`src/rtl/riscv_dmem_arbiter_if.sv`:
```
// riscv_dmem_arbiter_if: request/response bundle for one data-memory port
interface riscv_dmem_arbiter_if;
    logic [31:0] addr;
    logic [31:0] data_wr;
    logic        rd;
    logic [3:0]  wr;
    logic [10:0] req_tag;
    logic        invalidate;
    logic        writeback;
    logic        flush;
    logic        accept;
    logic        ack;
    logic        error;
    logic [31:0] data_rd;
    logic [10:0] resp_tag;
    modport master (
        output addr, data_wr, rd, wr, req_tag, invalidate, writeback, flush,
        input  accept, ack, error, data_rd, resp_tag
    );
    modport slave (
        input  addr, data_wr, rd, wr, req_tag, invalidate, writeback, flush,
        output accept, ack, error, data_rd, resp_tag
    );
endinterface

```
`src/rtl/riscv_dmem_arbiter.sv`:
```
// riscv_dmem_arbiter: round-robin sharing of the core data-memory port between m0 and m1.
// Define RISCV_DMEM_ARB_TIMEOUT_EN to add the ack watchdog and the timeout_o port.
module riscv_dmem_arbiter #(
    parameter logic [31:0] MEM_CACHE_ADDR_MIN = 32'h80000000,
    parameter logic [31:0] MEM_CACHE_ADDR_MAX = 32'h8fffffff,
    parameter int          OUTSTANDING        = 4
`ifdef RISCV_DMEM_ARB_TIMEOUT_EN
    ,
    parameter int          TIMEOUT_CYCLES     = 256
`endif
) (
    input  logic                        clk_i,
    input  logic                        rst_i,
    riscv_dmem_arbiter_if.slave         m0,
    riscv_dmem_arbiter_if.slave         m1,
    riscv_dmem_arbiter_if.master        mem_d,
    output logic                        mem_d_cacheable_o,
    output logic                        spurious_ack_o
`ifdef RISCV_DMEM_ARB_TIMEOUT_EN
    ,
    output logic                        timeout_o
`endif
);
    localparam int PW = $clog2(OUTSTANDING);

    typedef enum logic {IDLE, LOCK} state_t;

    state_t                 r_state, w_state_nxt;
    logic                   r_rr, r_lock_id, r_spurious;
    logic [PW:0]            r_count;
    logic [PW-1:0]          r_wr_ptr, r_rd_ptr;
    logic [OUTSTANDING-1:0] r_fifo;
    logic                   w_req0, w_req1, w_gnt_valid, w_gnt_id;
    logic                   w_full, w_empty, w_accept, w_ack, w_head, w_to;

    assign w_req0 = m0.rd | (|m0.wr) | m0.invalidate | m0.writeback | m0.flush;
    assign w_req1 = m1.rd | (|m1.wr) | m1.invalidate | m1.writeback | m1.flush;
    assign w_full  = r_count == (PW+1)'(OUTSTANDING);
    assign w_empty = r_count == '0;

    // A locked grant ignores the round-robin pointer until its request is taken.
    assign w_gnt_valid = (r_state == LOCK) ? (r_lock_id ? w_req1 : w_req0) : (w_req0 | w_req1);
    assign w_gnt_id    = (r_state == LOCK) ? r_lock_id : ((w_req0 & w_req1) ? r_rr : w_req1);
    assign w_accept    = rst_i & w_gnt_valid & ~w_full & mem_d.accept;

    assign m0.accept = w_accept & ~w_gnt_id;
    assign m1.accept = w_accept & w_gnt_id;

    always_comb begin
        w_state_nxt      = IDLE;
        mem_d.addr       = '0;
        mem_d.data_wr    = '0;
        mem_d.req_tag    = '0;
        mem_d.rd         = 1'b0;
        mem_d.wr         = '0;
        mem_d.invalidate = 1'b0;
        mem_d.writeback  = 1'b0;
        mem_d.flush      = 1'b0;
        if (w_gnt_valid && !w_accept)
            w_state_nxt = LOCK;
        if (w_gnt_valid) begin
            mem_d.addr       = w_gnt_id ? m1.addr : m0.addr;
            mem_d.data_wr    = w_gnt_id ? m1.data_wr : m0.data_wr;
            mem_d.req_tag    = w_gnt_id ? m1.req_tag : m0.req_tag;
            mem_d.rd         = ~w_full & (w_gnt_id ? m1.rd : m0.rd);
            mem_d.wr         = w_full ? 4'b0 : (w_gnt_id ? m1.wr : m0.wr);
            mem_d.invalidate = ~w_full & (w_gnt_id ? m1.invalidate : m0.invalidate);
            mem_d.writeback  = ~w_full & (w_gnt_id ? m1.writeback : m0.writeback);
            mem_d.flush      = ~w_full & (w_gnt_id ? m1.flush : m0.flush);
        end
    end

    assign mem_d_cacheable_o = (mem_d.addr >= MEM_CACHE_ADDR_MIN) && (mem_d.addr <= MEM_CACHE_ADDR_MAX);

    // Responses come back in order, so the FIFO head names their owner.
    assign w_head = r_fifo[r_rd_ptr];
    assign w_ack  = rst_i & ((mem_d.ack & ~w_empty) | w_to);

    assign m0.ack      = w_ack & ~w_head;
    assign m1.ack      = w_ack & w_head;
    assign m0.error    = m0.ack & (mem_d.error | w_to);
    assign m1.error    = m1.ack & (mem_d.error | w_to);
    assign m0.data_rd  = (m0.ack & ~w_to) ? mem_d.data_rd : '0;
    assign m1.data_rd  = (m1.ack & ~w_to) ? mem_d.data_rd : '0;
    assign m0.resp_tag = (m0.ack & ~w_to) ? mem_d.resp_tag : '0;
    assign m1.resp_tag = (m1.ack & ~w_to) ? mem_d.resp_tag : '0;

    assign spurious_ack_o = r_spurious;

    always_ff @(posedge clk_i or negedge rst_i) begin
        if (!rst_i)
            r_state <= IDLE;
        else
            r_state <= w_state_nxt;
    end

    always_ff @(posedge clk_i or negedge rst_i) begin
        if (!rst_i) begin
            r_rr       <= 1'b0;
            r_lock_id  <= 1'b0;
            r_spurious <= 1'b0;
            r_count    <= '0;
            r_wr_ptr   <= '0;
            r_rd_ptr   <= '0;
            r_fifo     <= '0;
        end else begin
            r_lock_id  <= w_gnt_id;
            r_spurious <= mem_d.ack & w_empty;
            r_count    <= r_count + {{PW{1'b0}}, w_accept} - {{PW{1'b0}}, w_ack};
            if (w_accept) begin
                r_rr             <= ~w_gnt_id;
                r_fifo[r_wr_ptr] <= w_gnt_id;
                r_wr_ptr         <= r_wr_ptr + 1'b1;
            end
            if (w_ack)
                r_rd_ptr <= r_rd_ptr + 1'b1;
        end
    end

`ifdef RISCV_DMEM_ARB_TIMEOUT_EN
    localparam int TW = $clog2(TIMEOUT_CYCLES + 1);

    logic [TW-1:0] r_wdog;
    logic          r_timeout;

    // A real ack always wins over the watchdog in the same cycle.
    assign w_to      = rst_i & ~w_empty & ~mem_d.ack & (r_wdog == TW'(TIMEOUT_CYCLES));
    assign timeout_o = r_timeout;

    always_ff @(posedge clk_i or negedge rst_i) begin
        if (!rst_i) begin
            r_wdog    <= '0;
            r_timeout <= 1'b0;
        end else begin
            r_wdog <= (w_empty | mem_d.ack | w_to) ? '0 : r_wdog + 1'b1;
            if (w_to)
                r_timeout <= 1'b1;
        end
    end
`else
    assign w_to = 1'b0;
`endif
endmodule

```
`src/flat_wrapper.sv`:
```
// flat-port wrapper written by rule: the top's interface ports become plain ports
module riscv_dmem_arbiter_flat 
#(
    parameter logic [31:0] MEM_CACHE_ADDR_MIN = 32'h80000000,
    parameter logic [31:0] MEM_CACHE_ADDR_MAX = 32'h8fffffff,
    parameter int          OUTSTANDING        = 4

)
  (clk_i, rst_i, mem_d_cacheable_o, spurious_ack_o, m0_addr, m0_data_wr, m0_rd, m0_wr, m0_req_tag, m0_invalidate, m0_writeback, m0_flush, m0_accept, m0_ack, m0_error, m0_data_rd, m0_resp_tag, m1_addr, m1_data_wr, m1_rd, m1_wr, m1_req_tag, m1_invalidate, m1_writeback, m1_flush, m1_accept, m1_ack, m1_error, m1_data_rd, m1_resp_tag, mem_d_addr, mem_d_data_wr, mem_d_rd, mem_d_wr, mem_d_req_tag, mem_d_invalidate, mem_d_writeback, mem_d_flush, mem_d_accept, mem_d_ack, mem_d_error, mem_d_data_rd, mem_d_resp_tag);
  riscv_dmem_arbiter_if m0_i ();
  riscv_dmem_arbiter_if m1_i ();
  riscv_dmem_arbiter_if mem_d_i ();
  input  logic clk_i;
  input  logic rst_i;
  output logic mem_d_cacheable_o;
  output logic spurious_ack_o;
  input wire logic [$bits(m0_i.addr)-1:0] m0_addr;
  input wire logic [$bits(m0_i.data_wr)-1:0] m0_data_wr;
  input wire logic [$bits(m0_i.rd)-1:0] m0_rd;
  input wire logic [$bits(m0_i.wr)-1:0] m0_wr;
  input wire logic [$bits(m0_i.req_tag)-1:0] m0_req_tag;
  input wire logic [$bits(m0_i.invalidate)-1:0] m0_invalidate;
  input wire logic [$bits(m0_i.writeback)-1:0] m0_writeback;
  input wire logic [$bits(m0_i.flush)-1:0] m0_flush;
  output wire logic [$bits(m0_i.accept)-1:0] m0_accept;
  output wire logic [$bits(m0_i.ack)-1:0] m0_ack;
  output wire logic [$bits(m0_i.error)-1:0] m0_error;
  output wire logic [$bits(m0_i.data_rd)-1:0] m0_data_rd;
  output wire logic [$bits(m0_i.resp_tag)-1:0] m0_resp_tag;
  input wire logic [$bits(m1_i.addr)-1:0] m1_addr;
  input wire logic [$bits(m1_i.data_wr)-1:0] m1_data_wr;
  input wire logic [$bits(m1_i.rd)-1:0] m1_rd;
  input wire logic [$bits(m1_i.wr)-1:0] m1_wr;
  input wire logic [$bits(m1_i.req_tag)-1:0] m1_req_tag;
  input wire logic [$bits(m1_i.invalidate)-1:0] m1_invalidate;
  input wire logic [$bits(m1_i.writeback)-1:0] m1_writeback;
  input wire logic [$bits(m1_i.flush)-1:0] m1_flush;
  output wire logic [$bits(m1_i.accept)-1:0] m1_accept;
  output wire logic [$bits(m1_i.ack)-1:0] m1_ack;
  output wire logic [$bits(m1_i.error)-1:0] m1_error;
  output wire logic [$bits(m1_i.data_rd)-1:0] m1_data_rd;
  output wire logic [$bits(m1_i.resp_tag)-1:0] m1_resp_tag;
  output wire logic [$bits(mem_d_i.addr)-1:0] mem_d_addr;
  output wire logic [$bits(mem_d_i.data_wr)-1:0] mem_d_data_wr;
  output wire logic [$bits(mem_d_i.rd)-1:0] mem_d_rd;
  output wire logic [$bits(mem_d_i.wr)-1:0] mem_d_wr;
  output wire logic [$bits(mem_d_i.req_tag)-1:0] mem_d_req_tag;
  output wire logic [$bits(mem_d_i.invalidate)-1:0] mem_d_invalidate;
  output wire logic [$bits(mem_d_i.writeback)-1:0] mem_d_writeback;
  output wire logic [$bits(mem_d_i.flush)-1:0] mem_d_flush;
  input wire logic [$bits(mem_d_i.accept)-1:0] mem_d_accept;
  input wire logic [$bits(mem_d_i.ack)-1:0] mem_d_ack;
  input wire logic [$bits(mem_d_i.error)-1:0] mem_d_error;
  input wire logic [$bits(mem_d_i.data_rd)-1:0] mem_d_data_rd;
  input wire logic [$bits(mem_d_i.resp_tag)-1:0] mem_d_resp_tag;
  assign m0_i.addr = m0_addr;
  assign m0_i.data_wr = m0_data_wr;
  assign m0_i.rd = m0_rd;
  assign m0_i.wr = m0_wr;
  assign m0_i.req_tag = m0_req_tag;
  assign m0_i.invalidate = m0_invalidate;
  assign m0_i.writeback = m0_writeback;
  assign m0_i.flush = m0_flush;
  assign m0_accept = m0_i.accept;
  assign m0_ack = m0_i.ack;
  assign m0_error = m0_i.error;
  assign m0_data_rd = m0_i.data_rd;
  assign m0_resp_tag = m0_i.resp_tag;
  assign m1_i.addr = m1_addr;
  assign m1_i.data_wr = m1_data_wr;
  assign m1_i.rd = m1_rd;
  assign m1_i.wr = m1_wr;
  assign m1_i.req_tag = m1_req_tag;
  assign m1_i.invalidate = m1_invalidate;
  assign m1_i.writeback = m1_writeback;
  assign m1_i.flush = m1_flush;
  assign m1_accept = m1_i.accept;
  assign m1_ack = m1_i.ack;
  assign m1_error = m1_i.error;
  assign m1_data_rd = m1_i.data_rd;
  assign m1_resp_tag = m1_i.resp_tag;
  assign mem_d_addr = mem_d_i.addr;
  assign mem_d_data_wr = mem_d_i.data_wr;
  assign mem_d_rd = mem_d_i.rd;
  assign mem_d_wr = mem_d_i.wr;
  assign mem_d_req_tag = mem_d_i.req_tag;
  assign mem_d_invalidate = mem_d_i.invalidate;
  assign mem_d_writeback = mem_d_i.writeback;
  assign mem_d_flush = mem_d_i.flush;
  assign mem_d_i.accept = mem_d_accept;
  assign mem_d_i.ack = mem_d_ack;
  assign mem_d_i.error = mem_d_error;
  assign mem_d_i.data_rd = mem_d_data_rd;
  assign mem_d_i.resp_tag = mem_d_resp_tag;
  riscv_dmem_arbiter #(.MEM_CACHE_ADDR_MIN(MEM_CACHE_ADDR_MIN), .MEM_CACHE_ADDR_MAX(MEM_CACHE_ADDR_MAX), .OUTSTANDING(OUTSTANDING)) u_core (.clk_i(clk_i), .rst_i(rst_i), .m0(m0_i), .m1(m1_i), .mem_d(mem_d_i), .mem_d_cacheable_o(mem_d_cacheable_o), .spurious_ack_o(spurious_ack_o));
endmodule
```
`config.mk`:
```
export PLATFORM = asap7
export DESIGN_NAME = riscv_dmem_arbiter_flat
export DESIGN_NICKNAME = d
export VERILOG_FILES = /design/src/rtl/riscv_dmem_arbiter_if.sv /design/src/rtl/riscv_dmem_arbiter.sv /design/src/flat_wrapper.sv
export SDC_FILE = /design/constraint.sdc
export NUM_CORES = 1
export LEC_CHECK = 0
export BUFFER_PORTS_ARGS = -buffer_cell BUFx4_ASAP7_75t_R
export CORE_ASPECT_RATIO = 0.6
export CORE_MARGIN = 2
export CORE_UTILIZATION = 39
export CORNER = BC
export CTS_CLUSTER_DIAMETER = 8
export CTS_CLUSTER_SIZE = 25
export DETAILED_ROUTE_END_ITERATION = 8
export PLACE_DENSITY_LB_ADDON = 0.1
export SETUP_SLACK_MARGIN = 30.0
export SLEW_MARGIN = 0
export SYNTH_ARGS = -nofsm -noshare
export SYNTH_HDL_FRONTEND = slang
export SYNTH_SLANG_ARGS = --single-unit
```
`constraint.sdc`:
```
# times in ps, capacitances in fF
create_clock -name clk_i -period 340 [get_ports clk_i]
set_input_delay 68 -clock clk_i [delete_from_list [all_inputs] [get_ports clk_i]]
set_output_delay 68 -clock clk_i [all_outputs]
set_load 0.5 [all_outputs]
```
Yosys cells after proc, flatten, opt, wreduce, memory -nomap -nowiden:

Cells that the tools add are included.

* register bits: 15
* output and inout port bits: 177

* mux-type cells: 31
* add/subtract/negate cells: 4
* bitwise operators: 30
* reductions and logical operators: 7
* magnitude comparators: 5
* equal/unequal tests: 1

Operators by type and width (number)
* $mux 32: 6
* $mux 11: 4
* $ge 32x32->1 const B: 1
* $le 32x32->1 const B: 1
* $and 1x1->1: 17
* $mux 1: 15
* $mux 4: 3
* $or 1x1->1: 9
* $reduce_or 4->1: 2
* $lt 2x3->1 const B: 2
* $add 2x1->2 const B: 2
* $bwmux 4: 1
* $not 1->1: 4
* $add 3x1->3: 1
* $eq 3x3->1 const B: 1
* $logic_and 1x1->1: 3
* $logic_not 3->1: 1
* $sub 3x1->3: 1
* $bmux 1 s2: 1
* $demux 1 s2: 1
* $ge 2x1->1 const B: 1
* $logic_not 1->1: 1

Depth between registers and ports, before layout:

Gate-level depths: netlist of run 1.

* word-level depth: 13
* mapped depth: 9
* gate-level depth less buffers: 7

Least setup slack after synthesis of run 1:

Ideal clock, no wire load.

* kind: input to output
* from: in m0_wr[3]
* to: out mem_d_addr[0]
* cell stages on the path: 9
* path slack: 55.2 ps
* arrival: 216.8 ps
* cell sequence: OR4x1 > OR2x2 > AO221x1 > BUFx6f > INVx5 > BUFx12f > BUFx12f > AND2x4 > OA21x2

* cells in the longest elaborated chain, start to end: 10

Ends and longest elaborated chain
* from (decl): line flat_wrapper.sv:20 `input wire logic [$bits(m0_i.wr)-1:0] m0_wr;`
* $reduce_or 4->1 (*): line riscv_dmem_arbiter.sv:36 `assign w_req0 = m0.rd | (|m0.wr) | m0.invalidate | m0.writeback | m0.flush;`
* $or 1x1->1 (*) (4 in a row): line riscv_dmem_arbiter.sv:36
* $and 1x1->1: line riscv_dmem_arbiter.sv:43 `assign w_gnt_id = (r_state == LOCK) ? r_lock_id : ((w_req0 & w_req1) ? r_rr : w_req1);`
* $mux 1 (2 in a row): line riscv_dmem_arbiter.sv:43
* $mux 32: line riscv_dmem_arbiter.sv:62 `mem_d.addr = w_gnt_id ? m1.addr : m0.addr;`
* $mux 32 (*): line riscv_dmem_arbiter.sv:61 `if (w_gnt_valid) begin`
* to (decl): line flat_wrapper.sv:43 `output wire logic [$bits(mem_d_i.addr)-1:0] mem_d_addr;`

Mark *: on every way between the ends. The rest lies on a longest branch, timed or not.

Final worst setup path of run 1:

* from: in m1_rd
* to: out mem_d_addr[14]

* cells in the longest elaborated chain, start to end: 9

Ends and longest elaborated chain
* from (decl): line flat_wrapper.sv:32 `input wire logic [$bits(m1_i.rd)-1:0] m1_rd;`
* $or 1x1->1 (*) (4 in a row): line riscv_dmem_arbiter.sv:37 `assign w_req1 = m1.rd | (|m1.wr) | m1.invalidate | m1.writeback | m1.flush;`
* $and 1x1->1: line riscv_dmem_arbiter.sv:43
* $mux 1 (2 in a row): line riscv_dmem_arbiter.sv:43
* $mux 32: line riscv_dmem_arbiter.sv:62
* $mux 32 (*): line riscv_dmem_arbiter.sv:61

Marks and branches as above.

==> run_results.csv, run 1 <==
group,metric,value,unit
outcome,outcome,"finished clean",
critical_path,required,272,ps
timing,fin_setup_tns,0,ps
critical_path,cp.arrival,256,ps
pwr,worst_ir_drop_vdd,5.94,mV
critical_path,critical_path.cell_chain,"BUFx4 > OR4x1 > OR4x1 > OA211x2 > BUFx6f > BUFx4 > OA21x2 > BUFx4f",
placed_design,place_area,89.3,um^2
clock_tree,cts-root-buf,"BUFx4",
yosys,syn_area,49.3,um^2
critical_path,cp_num_buf_inv,4,
critical_path,crit_fanout,9,
pwr,power_density,20900,nW/um^2
clock_tree,insertion_delay,38,ps
yosys,syn-instance-count,471,
routing,drtIter0Drc,104,
floorplanning,die-area,235,um^2
critical_path,slowest_stage,"OA211x2",
routing,routed_wl,3080,um
floorplanning,core_area,121,um^2
clock_tree,path_clk_slew,15,ps
timing,drv_slew,0,
timing,max_freq,3080,MHz
timing,min_period,324,ps
clock_tree,cts_buffers,3,
yosys,synth_area_leaders,"AND2x2, OA21x2, DFFASRHQNx1, AND2x4, BUFx2",
timing,rsz0062_at_grt,"yes",
clock_tree,clock_path_buffers,2,
final_layout,final_nets,1107,
placed_design,port_buffers,390,
routing,dr.pass1.iters,3,
final_layout,area_delta_synth_final,113,%
routing,drc,0,
yosys,synth.avg_cell_area,0.105,um^2
timing,slew_headroom,0.803,
routing,drt-vias-per-instance,6.82,
pwr,total_power,2.20,mW
min_path,hp-class,"in2async",
routing,ant_nets,0,
clock_tree,hold_buffers,0,
floorplanning,io_pins,391,
yosys,synth-seq-cells,15,
final_layout,final_area,105,um^2
timing,finalSetupViolCount,0,
timing,worstMarginPinSlew,63.0,ps
flow_run,drv_cap,0,
floorplanning,die_w,18.5,um
timing,finalCritPeriodShare,0.954,
timing,hold_viol,0,
yosys,synth_top_area_share,0.422,
clock_tree,cts_max_level,1,
global_route,grtUsageTotal,0.142,
global_route,grt_pass1_wl,4080,um
yosys,yosysSeqAreaShare,0.115,
critical_path,start_kind,"input port",
yosys,synth_cell_types,27,
critical_path,max_stage_delay,40,ps
pwr,p_leak,92.1,nW
final_layout,final_util,0.873,
critical_path,cp_top_family,"buffers and inverters",
routing,route.detailed.wl_per_inst,3.23,um
timing,fin_skew,1.57,ps
critical_path,end_kind,"primary output",
critical_path,crit_type,"in2out",
placed_design,gp_congestion,0.604,
yosys,yosysWarnings,1,
floorplanning,die_y,12.7,um
floorplanning,core.rowCount,31,
clock_tree,cts_sinks,15,
routing,num_vias,6500,
final_layout,drive_gt1_frac,0.907,
clock_tree,cts_tree,"done",
floorplanning,initial_core_util,0.409,
global_route,grt_pass1_vias,6077,
placed_design,dp_hpwl,2350,um
global_route,grt_overflow_total,0,
yosys,synth_largest_area_cell,"AND2x2",
final_layout,num_antenna_cells,0,
global_route,grt_max_degree,46,
## cell type report
cell class | instances | area [um^2]
fillers | 455 | 15.4
well taps | 62 | 1.81
inverters | 14 | 0.714
clock buffers | 4 | 0.539
flip-flops and latches | 15 | 5.69
tie cells | 15 | 0.656
multi-input cells | 403 | 44.1
repair inverters | 2 | 0.262
repair buffers | 438 | 51.5
## report_power, final
part	switching, mW	total [mW]	internal (mW)
Combinational	0.657	1.99	1.34
Sequential	0.0306	0.145	0.114
Clock	0.0227	0.0636	0.0408
## repair_timing
action / CTS / global route
endpoints found under the hold margin: 0 / 0
gates resized for setup: 219 / 91
setup buffers: 14 / 2
pin swaps: 54 / 64
setup endpoints to repair: 175 / 129
gates cloned: 19 / 1
## cells in the mapped netlist, drive strengths merged
master	n
AND2	258
AND3	10
AND4	2
AO21	2
AO221	1
AOI21	4
AOI211	1
BUF	40
DFFASRHQN	15
FA	1
INV	14
NAND2	8
NAND3	1
NOR2	5
OA21	86
OA211	4
OA22	1
OR2	2
OR4	8
TIEHI	1
XNOR2	7
## final timing paths
check / start / end / slack [ps] / cells after the start
setup / recovery: m1_rd / mem_d_addr[14] / 16 / 8
hold / removal: rst_i / u_core.r_count[0]$_DFF_PN0_ / 32 / 1
setup reg to reg: u_core.r_state$_DFF_PN0_ / u_core.r_count[2]$_DFF_PN0_ / 116 / 6
hold reg to reg: u_core.r_fifo[2]$_DFFE_PN0P_ / u_core.r_fifo[2]$_DFFE_PN0P_ / 41 / 1
max in group asynchronous: rst_i / u_core.r_rd_ptr[0]$_DFFE_PN0P_ / 296 / 1
min in group clk_i: u_core.r_fifo[2]$_DFFE_PN0P_ / u_core.r_fifo[2]$_DFFE_PN0P_ / 41 / 1
## routing by layer
metal | track usage | wire length (um) | vias up
M1 | - | - | 2323
M5 | 0.0900 | 349 | 10
M7 | 0 | 0 | -
M6 | 0 | 0 | 8
M3 | 0.255 | 1290 | 713
M2 | 0.239 | 858 | 3183
M4 | 0.125 | 578 | 263
## cells in the final DEF (no fill, tap or decap), drive strengths merged, types with 2 or more instances in the layout
cell	n
OR2	2
AOI21	4
NOR2	5
TIEHI	15
XNOR2	7
INV	16
OA21	87
AND2	258
OA211	5
BUF	442
NAND2	8
DFFASRHQN	15
OR4	8
AND3	10
AO21	2
AND4	2
## logic make-up after synthesis
family / Yosys count / synth area share
simple gates: 294 / 0.552
compound gates: 99 / 0.210
buf+inv: 54 / 0.0954
flops: 15 / 0.115
xor+xnor: 7 / 0.0228
fa+ha+maj: 1 / 0.00414
other cells: 1 / 0.000887
## metrics by stage
| step | hold WS [ps] | std cells | setup slack [ps] |
|---|---|---|---|
| floorplan | 37.6 | 485 | 55.2 |
| global placement | 39.1 | 913 | 15.0 |
| detailed placement | 40.6 | 913 | 13.4 |
| CTS | 33.6 | 950 | 15.3 |
| global route | 33.2 | 953 | 12.4 |
| finish | 32.2 | 953 | 15.6 |
## worst reg2reg max path: cells and delay by family, from the launching register on
kind	cells	stage delay, ps
buffers and inverters	1	21
adder cells (fa/ha/maj)	1	21
XOR/XNOR	1	25
flip-flops	1	54
AO/OA/AOI/OAI	1	40
AND/OR/NAND/NOR	2	51
## sequential cells by signal, summed over array words and instances, names as in the netlist
register               count
u_core.r_lock_id           1
u_core.r_rr                1
u_core.r_state             1
u_core.r_count             3
u_core.r_fifo              4
u_core.r_wr_ptr            2
u_core.spurious_ack_o      1
u_core.r_rd_ptr            2
No activity file was read; power rests on OpenSTA's default activity.
==> inputs of run 2 (changes only) <==
--- a/config.mk
+++ b/config.mk
@@ -13,6 +13,7 @@
 export CTS_CLUSTER_DIAMETER = 8
 export CTS_CLUSTER_SIZE = 25
 export DETAILED_ROUTE_END_ITERATION = 8
+export MAX_ROUTING_LAYER = M5
 export PLACE_DENSITY_LB_ADDON = 0.1
 export SETUP_SLACK_MARGIN = 30.0
 export SLEW_MARGIN = 0
==> run_results.csv, run 2 (synthesized netlist as in run 1, its figures left out) <==
group,metric,value,unit
outcome,outcome,"finished clean",
min_path,hp-class,"in2async",
final_layout,final_util,0.864,
routing,route.detailed.wl_per_inst,3.20,um
timing,worst_hold_slack,32.7,ps
critical_path,reg2reg_from,"u_core.r_lock_id$_DFF_PN0_",
clock_tree,clock_path_buffers,2,
final_layout,final_area,104,um^2
final_layout,top_register,"u_core.r_fifo",
routing,drtIter0Drc,164,
critical_path,crit_type,"in2out",
global_route,grt_pass1_vias,6106,
critical_path,r2r-end,"u_core.r_count[2]$_DFF_PN0_",
placed_design,port_buffers,390,
pwr,power_density,20700,nW/um^2
final_layout,fillers,468,
routing,dr.pass1.iters,3,
routing,ant_nets,0,
final_layout,stdcell_count,955,
timing,max_freq,3060,MHz
floorplanning,io_pins,391,
clock_tree,cts_tree,"done",
final_layout,area_delta_synth_final,111,%
floorplanning,die_y,12.7,um
clock_tree,cts_max_level,1,
clock_tree,insertion_delay,38,ps
final_layout,largestRegisters,"u_core.r_fifo x4, u_core.r_count x3",
routing,drc,0,
clock_tree,path_clk_slew,14,ps
floorplanning,die_w,18.5,um
pwr,total_power,2.16,mW
floorplanning,initial_core_util,0.409,
routing,routed_wl,3050,um
placed_design,pre_cts_slack,12.7,ps
critical_path,reg2reg_depth,9,
routing,drt-vias-per-instance,6.77,
critical_path,max_stage_delay,34,ps
critical_path,slowest_stage,"AO221x2",
clock_tree,cts-root-buf,"BUFx4",
critical_path,required,272,ps
pwr,worst_ir_drop_vdd,5.82,mV
floorplanning,core_area,121,um^2
placed_design,gp_congestion,0.652,
final_layout,largest_reg_flops,4,
floorplanning,core.rowCount,31,
flow_run,drv_cap,0,
final_layout,drive_gt1_frac,0.906,
clock_tree,cts_buffers,3,
timing,fin_skew,1.45,ps
critical_path,cp.arrival,259,ps
final_layout,num_antenna_cells,0,
critical_path,start_kind,"input port",
timing,fin_setup_tns,0,ps
timing,drv_slew,0,
critical_path,end_kind,"primary output",
timing,slew_headroom,0.802,
clock_tree,hold_buffers,0,
timing,min_period,327,ps
timing,worstMarginPinSlew,63.4,ps
timing,finalSetupViolCount,0,
routing,num_vias,6464,
global_route,grt_pass1_wl,4040,um
floorplanning,die-area,235,um^2
critical_path,critical_path.cell_chain,"BUFx6f > OR4x1 > OR2x2 > AO221x2 > BUFx3 > BUFx6f > BUFx12f > AND2x2 > OA21x2 > BUFx6f",
timing,finalCritPeriodShare,0.962,
placed_design,dp.cells,913,
placed_design,place_area,89.3,um^2
final_layout,final_cell_mix,"BUFx4, AND2x2, AND2x4, OA21x2, BUFx6f",
timing,fin_ws,13.0,ps
critical_path,cp_num_buf_inv,5,
global_route,grt_overflow_total,0,
critical_path,reg2reg_setup_slack,81,ps
clock_tree,cts_sinks,15,
global_route,grtUsageTotal,0.182,
global_route,grt_max_degree,46,
timing,hold_viol,0,
placed_design,dp_hpwl,2320,um
critical_path,cp_top_family,"buffers and inverters",
critical_path,crit_fanout,13,
critical_path,crit_cells,10,
pwr,p_leak,90.1,nW
critical_path,cpMostUsedCell,"BUFx6f",
final_layout,final_nets,1109,
timing,rsz0062_at_grt,"yes",
final_layout,final_common_cell,"BUFx4",
[run 2: cell count changes in the layout (fill, tap and decap cells not counted), moves of 2 or more]
cell     before  now
BUFx6f       54   62
BUFx12f      24   20
BUFx3        12   14
AND2x2      153  163
AND2x4      105   95
INVx8         2    0
[run 2: cell type report]
cell class,count,area (um^2),area share
clock buffer,4,0.379,0.00364
inverter,14,0.671,0.00643
multi-input combinational,402,43.4,0.416
sequential,15,5.69,0.0545
tap,62,1.81,0.0173
tie,15,0.656,0.00629
timing repair buffer,443,51.7,0.496
[run 2: metal layers]
layer,vias to the layer above,routed length (um),global-route usage
M1,2324,-,-
M2,3196,884,0.245
M3,702,1380,0.278
M4,242,518,0.102
M5,0,266,0.0627
M6,0,0,-
M7,-,0,-
[run 2: worst max path at each step]
stage / start / end / slack [ps]
3_5_place_dp: m0_wr[3] / mem_d_addr[2] / 13
4_1_cts: m0_wr[2] / mem_d_req_tag[7] / 15
6_report: m0_wr[3] / mem_d_data_wr[8] / 13
2_1_floorplan: m0_wr[3] / mem_d_addr[0] / 55
5_1_grt: m0_wr[3] / mem_d_data_wr[8] / 11
3_3_place_gp: m0_wr[3] / mem_d_addr[6] / 14
[run 2: power by group]
| group | switching, mW | internal [mW] |
|---|---|---|
| logic | 0.643 | 1.33 |
| clock network | 0.0223 | 0.0249 |
| registers | 0.0298 | 0.114 |
| total | 0.695 | 1.47 |
[run 2: repair_timing]
| item | 4_1_cts | 5_1_grt |
|---|---|---|
| setup endpoints to repair | 175 | 129 |
| setup buffers | 20 | 4 |
| resized for setup | 236 | 60 |
| pin swaps | 82 | 58 |
| cloned | 14 | 0 |
==> inputs of run 3 (changes only) <==
--- a/config.mk
+++ b/config.mk
@@ -15,6 +15,7 @@
 export DETAILED_ROUTE_END_ITERATION = 8
 export MAX_ROUTING_LAYER = M5
 export PLACE_DENSITY_LB_ADDON = 0.1
+export REMOVE_ABC_BUFFERS = 1
 export SETUP_SLACK_MARGIN = 30.0
 export SLEW_MARGIN = 0
 export SYNTH_ARGS = -nofsm -noshare
==> run_results.csv, run 3 (synthesized netlist as in run 1, its figures left out) <==
group,metric,value,unit
timing,rsz0062_at_grt,"yes",
final_layout,top_register,"u_core.r_fifo",
critical_path,required,272,ps
clock_tree,cts_max_level,1,
global_route,grt_overflow_total,0,
global_route,grt_pass1_vias,5714,
global_route,grt_util_m3,0.236,
pwr,total_power,1.85,mW
critical_path,crit_type,"in2out",
routing,drc,0,
floorplanning,die_w,18.5,um
routing,routed_wl,2690,um
global_route,grt_pass1_wl,3740,um
clock_tree,cts_buffers,3,
final_layout,final_nets,1091,
global_route,grt.busiest_layer,"M2",
final_layout,largest_reg_flops,4,
global_route,grtUsageTotal,0.167,
clock_tree,cts_tree,"done",
timing,max_freq,3080,MHz
floorplanning,initial_core_util,0.409,
global_route,grt_max_degree,52,
pwr,worst_ir_drop_vdd,6.43,mV
routing,dr.pass1.iters,4,
routing,drtIter0Drc,101,
final_layout,drive_gt1_frac,0.906,
clock_tree,hold_buffers,0,
flow_run,drv_cap,0,
final_layout,final_cell_mix,"BUFx4, AND2x2, OA21x2, AND2x4, BUFx6f",
timing,fin_setup_tns,0,ps
floorplanning,die_y,12.7,um
clock_tree,insertion_delay,38,ps
placed_design,pre_cts_slack,17.1,ps
floorplanning,die-area,235,um^2
outcome,outcome,"finished clean",
pwr,swShare,0.314,
routing,drt-vias-per-instance,6.50,
pwr,pwr-share-comb,0.887,
timing,min_period,325,ps
clock_tree,path_clk_slew,14,ps
timing,finalCritPeriodShare,0.956,
final_layout,fillers,598,
timing,fin_ws,15.0,ps
critical_path,crit_fanout,23,
final_layout,largestRegisters,"u_core.r_fifo x4, u_core.r_count x3",
critical_path,end_kind,"primary output",
routing,route.detailed.wl_per_inst,2.87,um
floorplanning,io_pins,391,
clock_tree,clock_path_buffers,2,
clock_tree,cts-root-buf,"BUFx4",
timing,drv_slew,0,
timing,fin_skew,1.83,ps
final_layout,area_delta_synth_final,96.9,%
placed_design,dp_hpwl,2270,um
global_route,m2_usage,0.243,
placed_design,gp_congestion,0.681,
floorplanning,core_area,121,um^2
final_layout,final_util,0.805,
critical_path,cp.arrival,257,ps
timing,finalSetupViolCount,0,
clock_tree,cts_sinks,15,
routing,ant_nets,0,
pwr,p_seq_frac,0.079,
final_layout,num_antenna_cells,0,
timing,slew_headroom,0.787,
routing,num_vias,6094,
pwr,power_density,19100,nW/um^2
final_layout,final_common_cell,"BUFx4",
timing,worst_hold_slack,40.3,ps
pwr,intPower,1.27,mW
floorplanning,core.rowCount,31,
timing,worstMarginPinSlew,68.0,ps
pwr,switchingPower,0.581,mW
pwr,p_leak,80.7,nW
pwr,pwr-share-clk,0.035,
min_path,hp-class,"reg2reg",
global_route,m4_usage,0.0916,
critical_path,start_kind,"input port",
placed_design,port_buffers,390,
timing,hold_viol,0,
run 3: per-layer routing:
metal / wire length (um) / part of all wire / up-vias
M1: - / - / 2288
M6: 0 / 0 / 0
M4: 452 / 0.17 / 251
M5: 280 / 0.10 / 0
M3: 1120 / 0.42 / 600
M7: 0 / 0 / -
M2: 836 / 0.31 / 2955
run 3: power groups by stage:
stage	clock, mW	sequential [mW]	combinational [mW]
2_1_floorplan	0	0.147	0.812
5_1_grt	0.0657	0.148	1.70
4_1_cts	0.0640	0.146	1.51
3_5_place_dp	0	0.151	1.40
3_3_place_gp	0	0.150	1.39
6_report	0.0640	0.146	1.64
run 3: worst paths after layout:
| kind | from | endpoint | slack (ps) | cells after the start |
|---|---|---|---|---|
| max | m0_writeback | mem_d_data_wr[9] | 15 | 9 |
| min | u_core.r_fifo[2]$_DFFE_PN0P_ | u_core.r_fifo[2]$_DFFE_PN0P_ | 40 | 1 |
| max reg2reg | u_core.r_lock_id$_DFF_PN0_ | u_core.r_count[1]$_DFF_PN0_ | 109 | 8 |
| min reg2reg | u_core.r_fifo[2]$_DFFE_PN0P_ | u_core.r_fifo[2]$_DFFE_PN0P_ | 40 | 1 |
| max in group asynchronous | rst_i | u_core.r_wr_ptr[1]$_DFFE_PN0P_ | 280 | 2 |
| min in group asynchronous | rst_i | u_core.r_fifo[2]$_DFFE_PN0P_ | 46 | 2 |
run 3: layout make-up:
cell class / instances / area (um^2) / area share
Tie cell: 15 / 0.656 / 0.00675
Timing Repair Buffer: 425 / 46.8 / 0.482
Multi-Input combinational cell: 402 / 41.0 / 0.422
Clock buffer: 4 / 0.539 / 0.00555
Tap cell: 62 / 1.81 / 0.0186
Inverter: 14 / 0.671 / 0.00690
Sequential cell: 15 / 5.69 / 0.0585
run 3: timing repair:
| action | CTS | global route |
|---|---|---|
| setup endpoints to repair | 165 | 118 |
| cloned | 7 | 4 |
| setup buffers | 6 | 5 |
| resized for setup | 59 | 74 |
| pin swaps | 18 | 27 |
run 3: metrics by stage:
stage,area [um^2],cells
after floorplan,45.9,445
after global placement,89.3,911
after detailed placement,89.3,911
after CTS,93.2,928
after global routing,97.1,937
final,97.1,937
run 3: worst max-delay path, cell delays in order:
cell,delay [ps]
BUFx12f,10
OR4x1,30
OR2x2,20
AO221x2,33
BUFx6f,20
BUFx12f,16
AND2x2,19
OA21x2,16
BUFx4,18
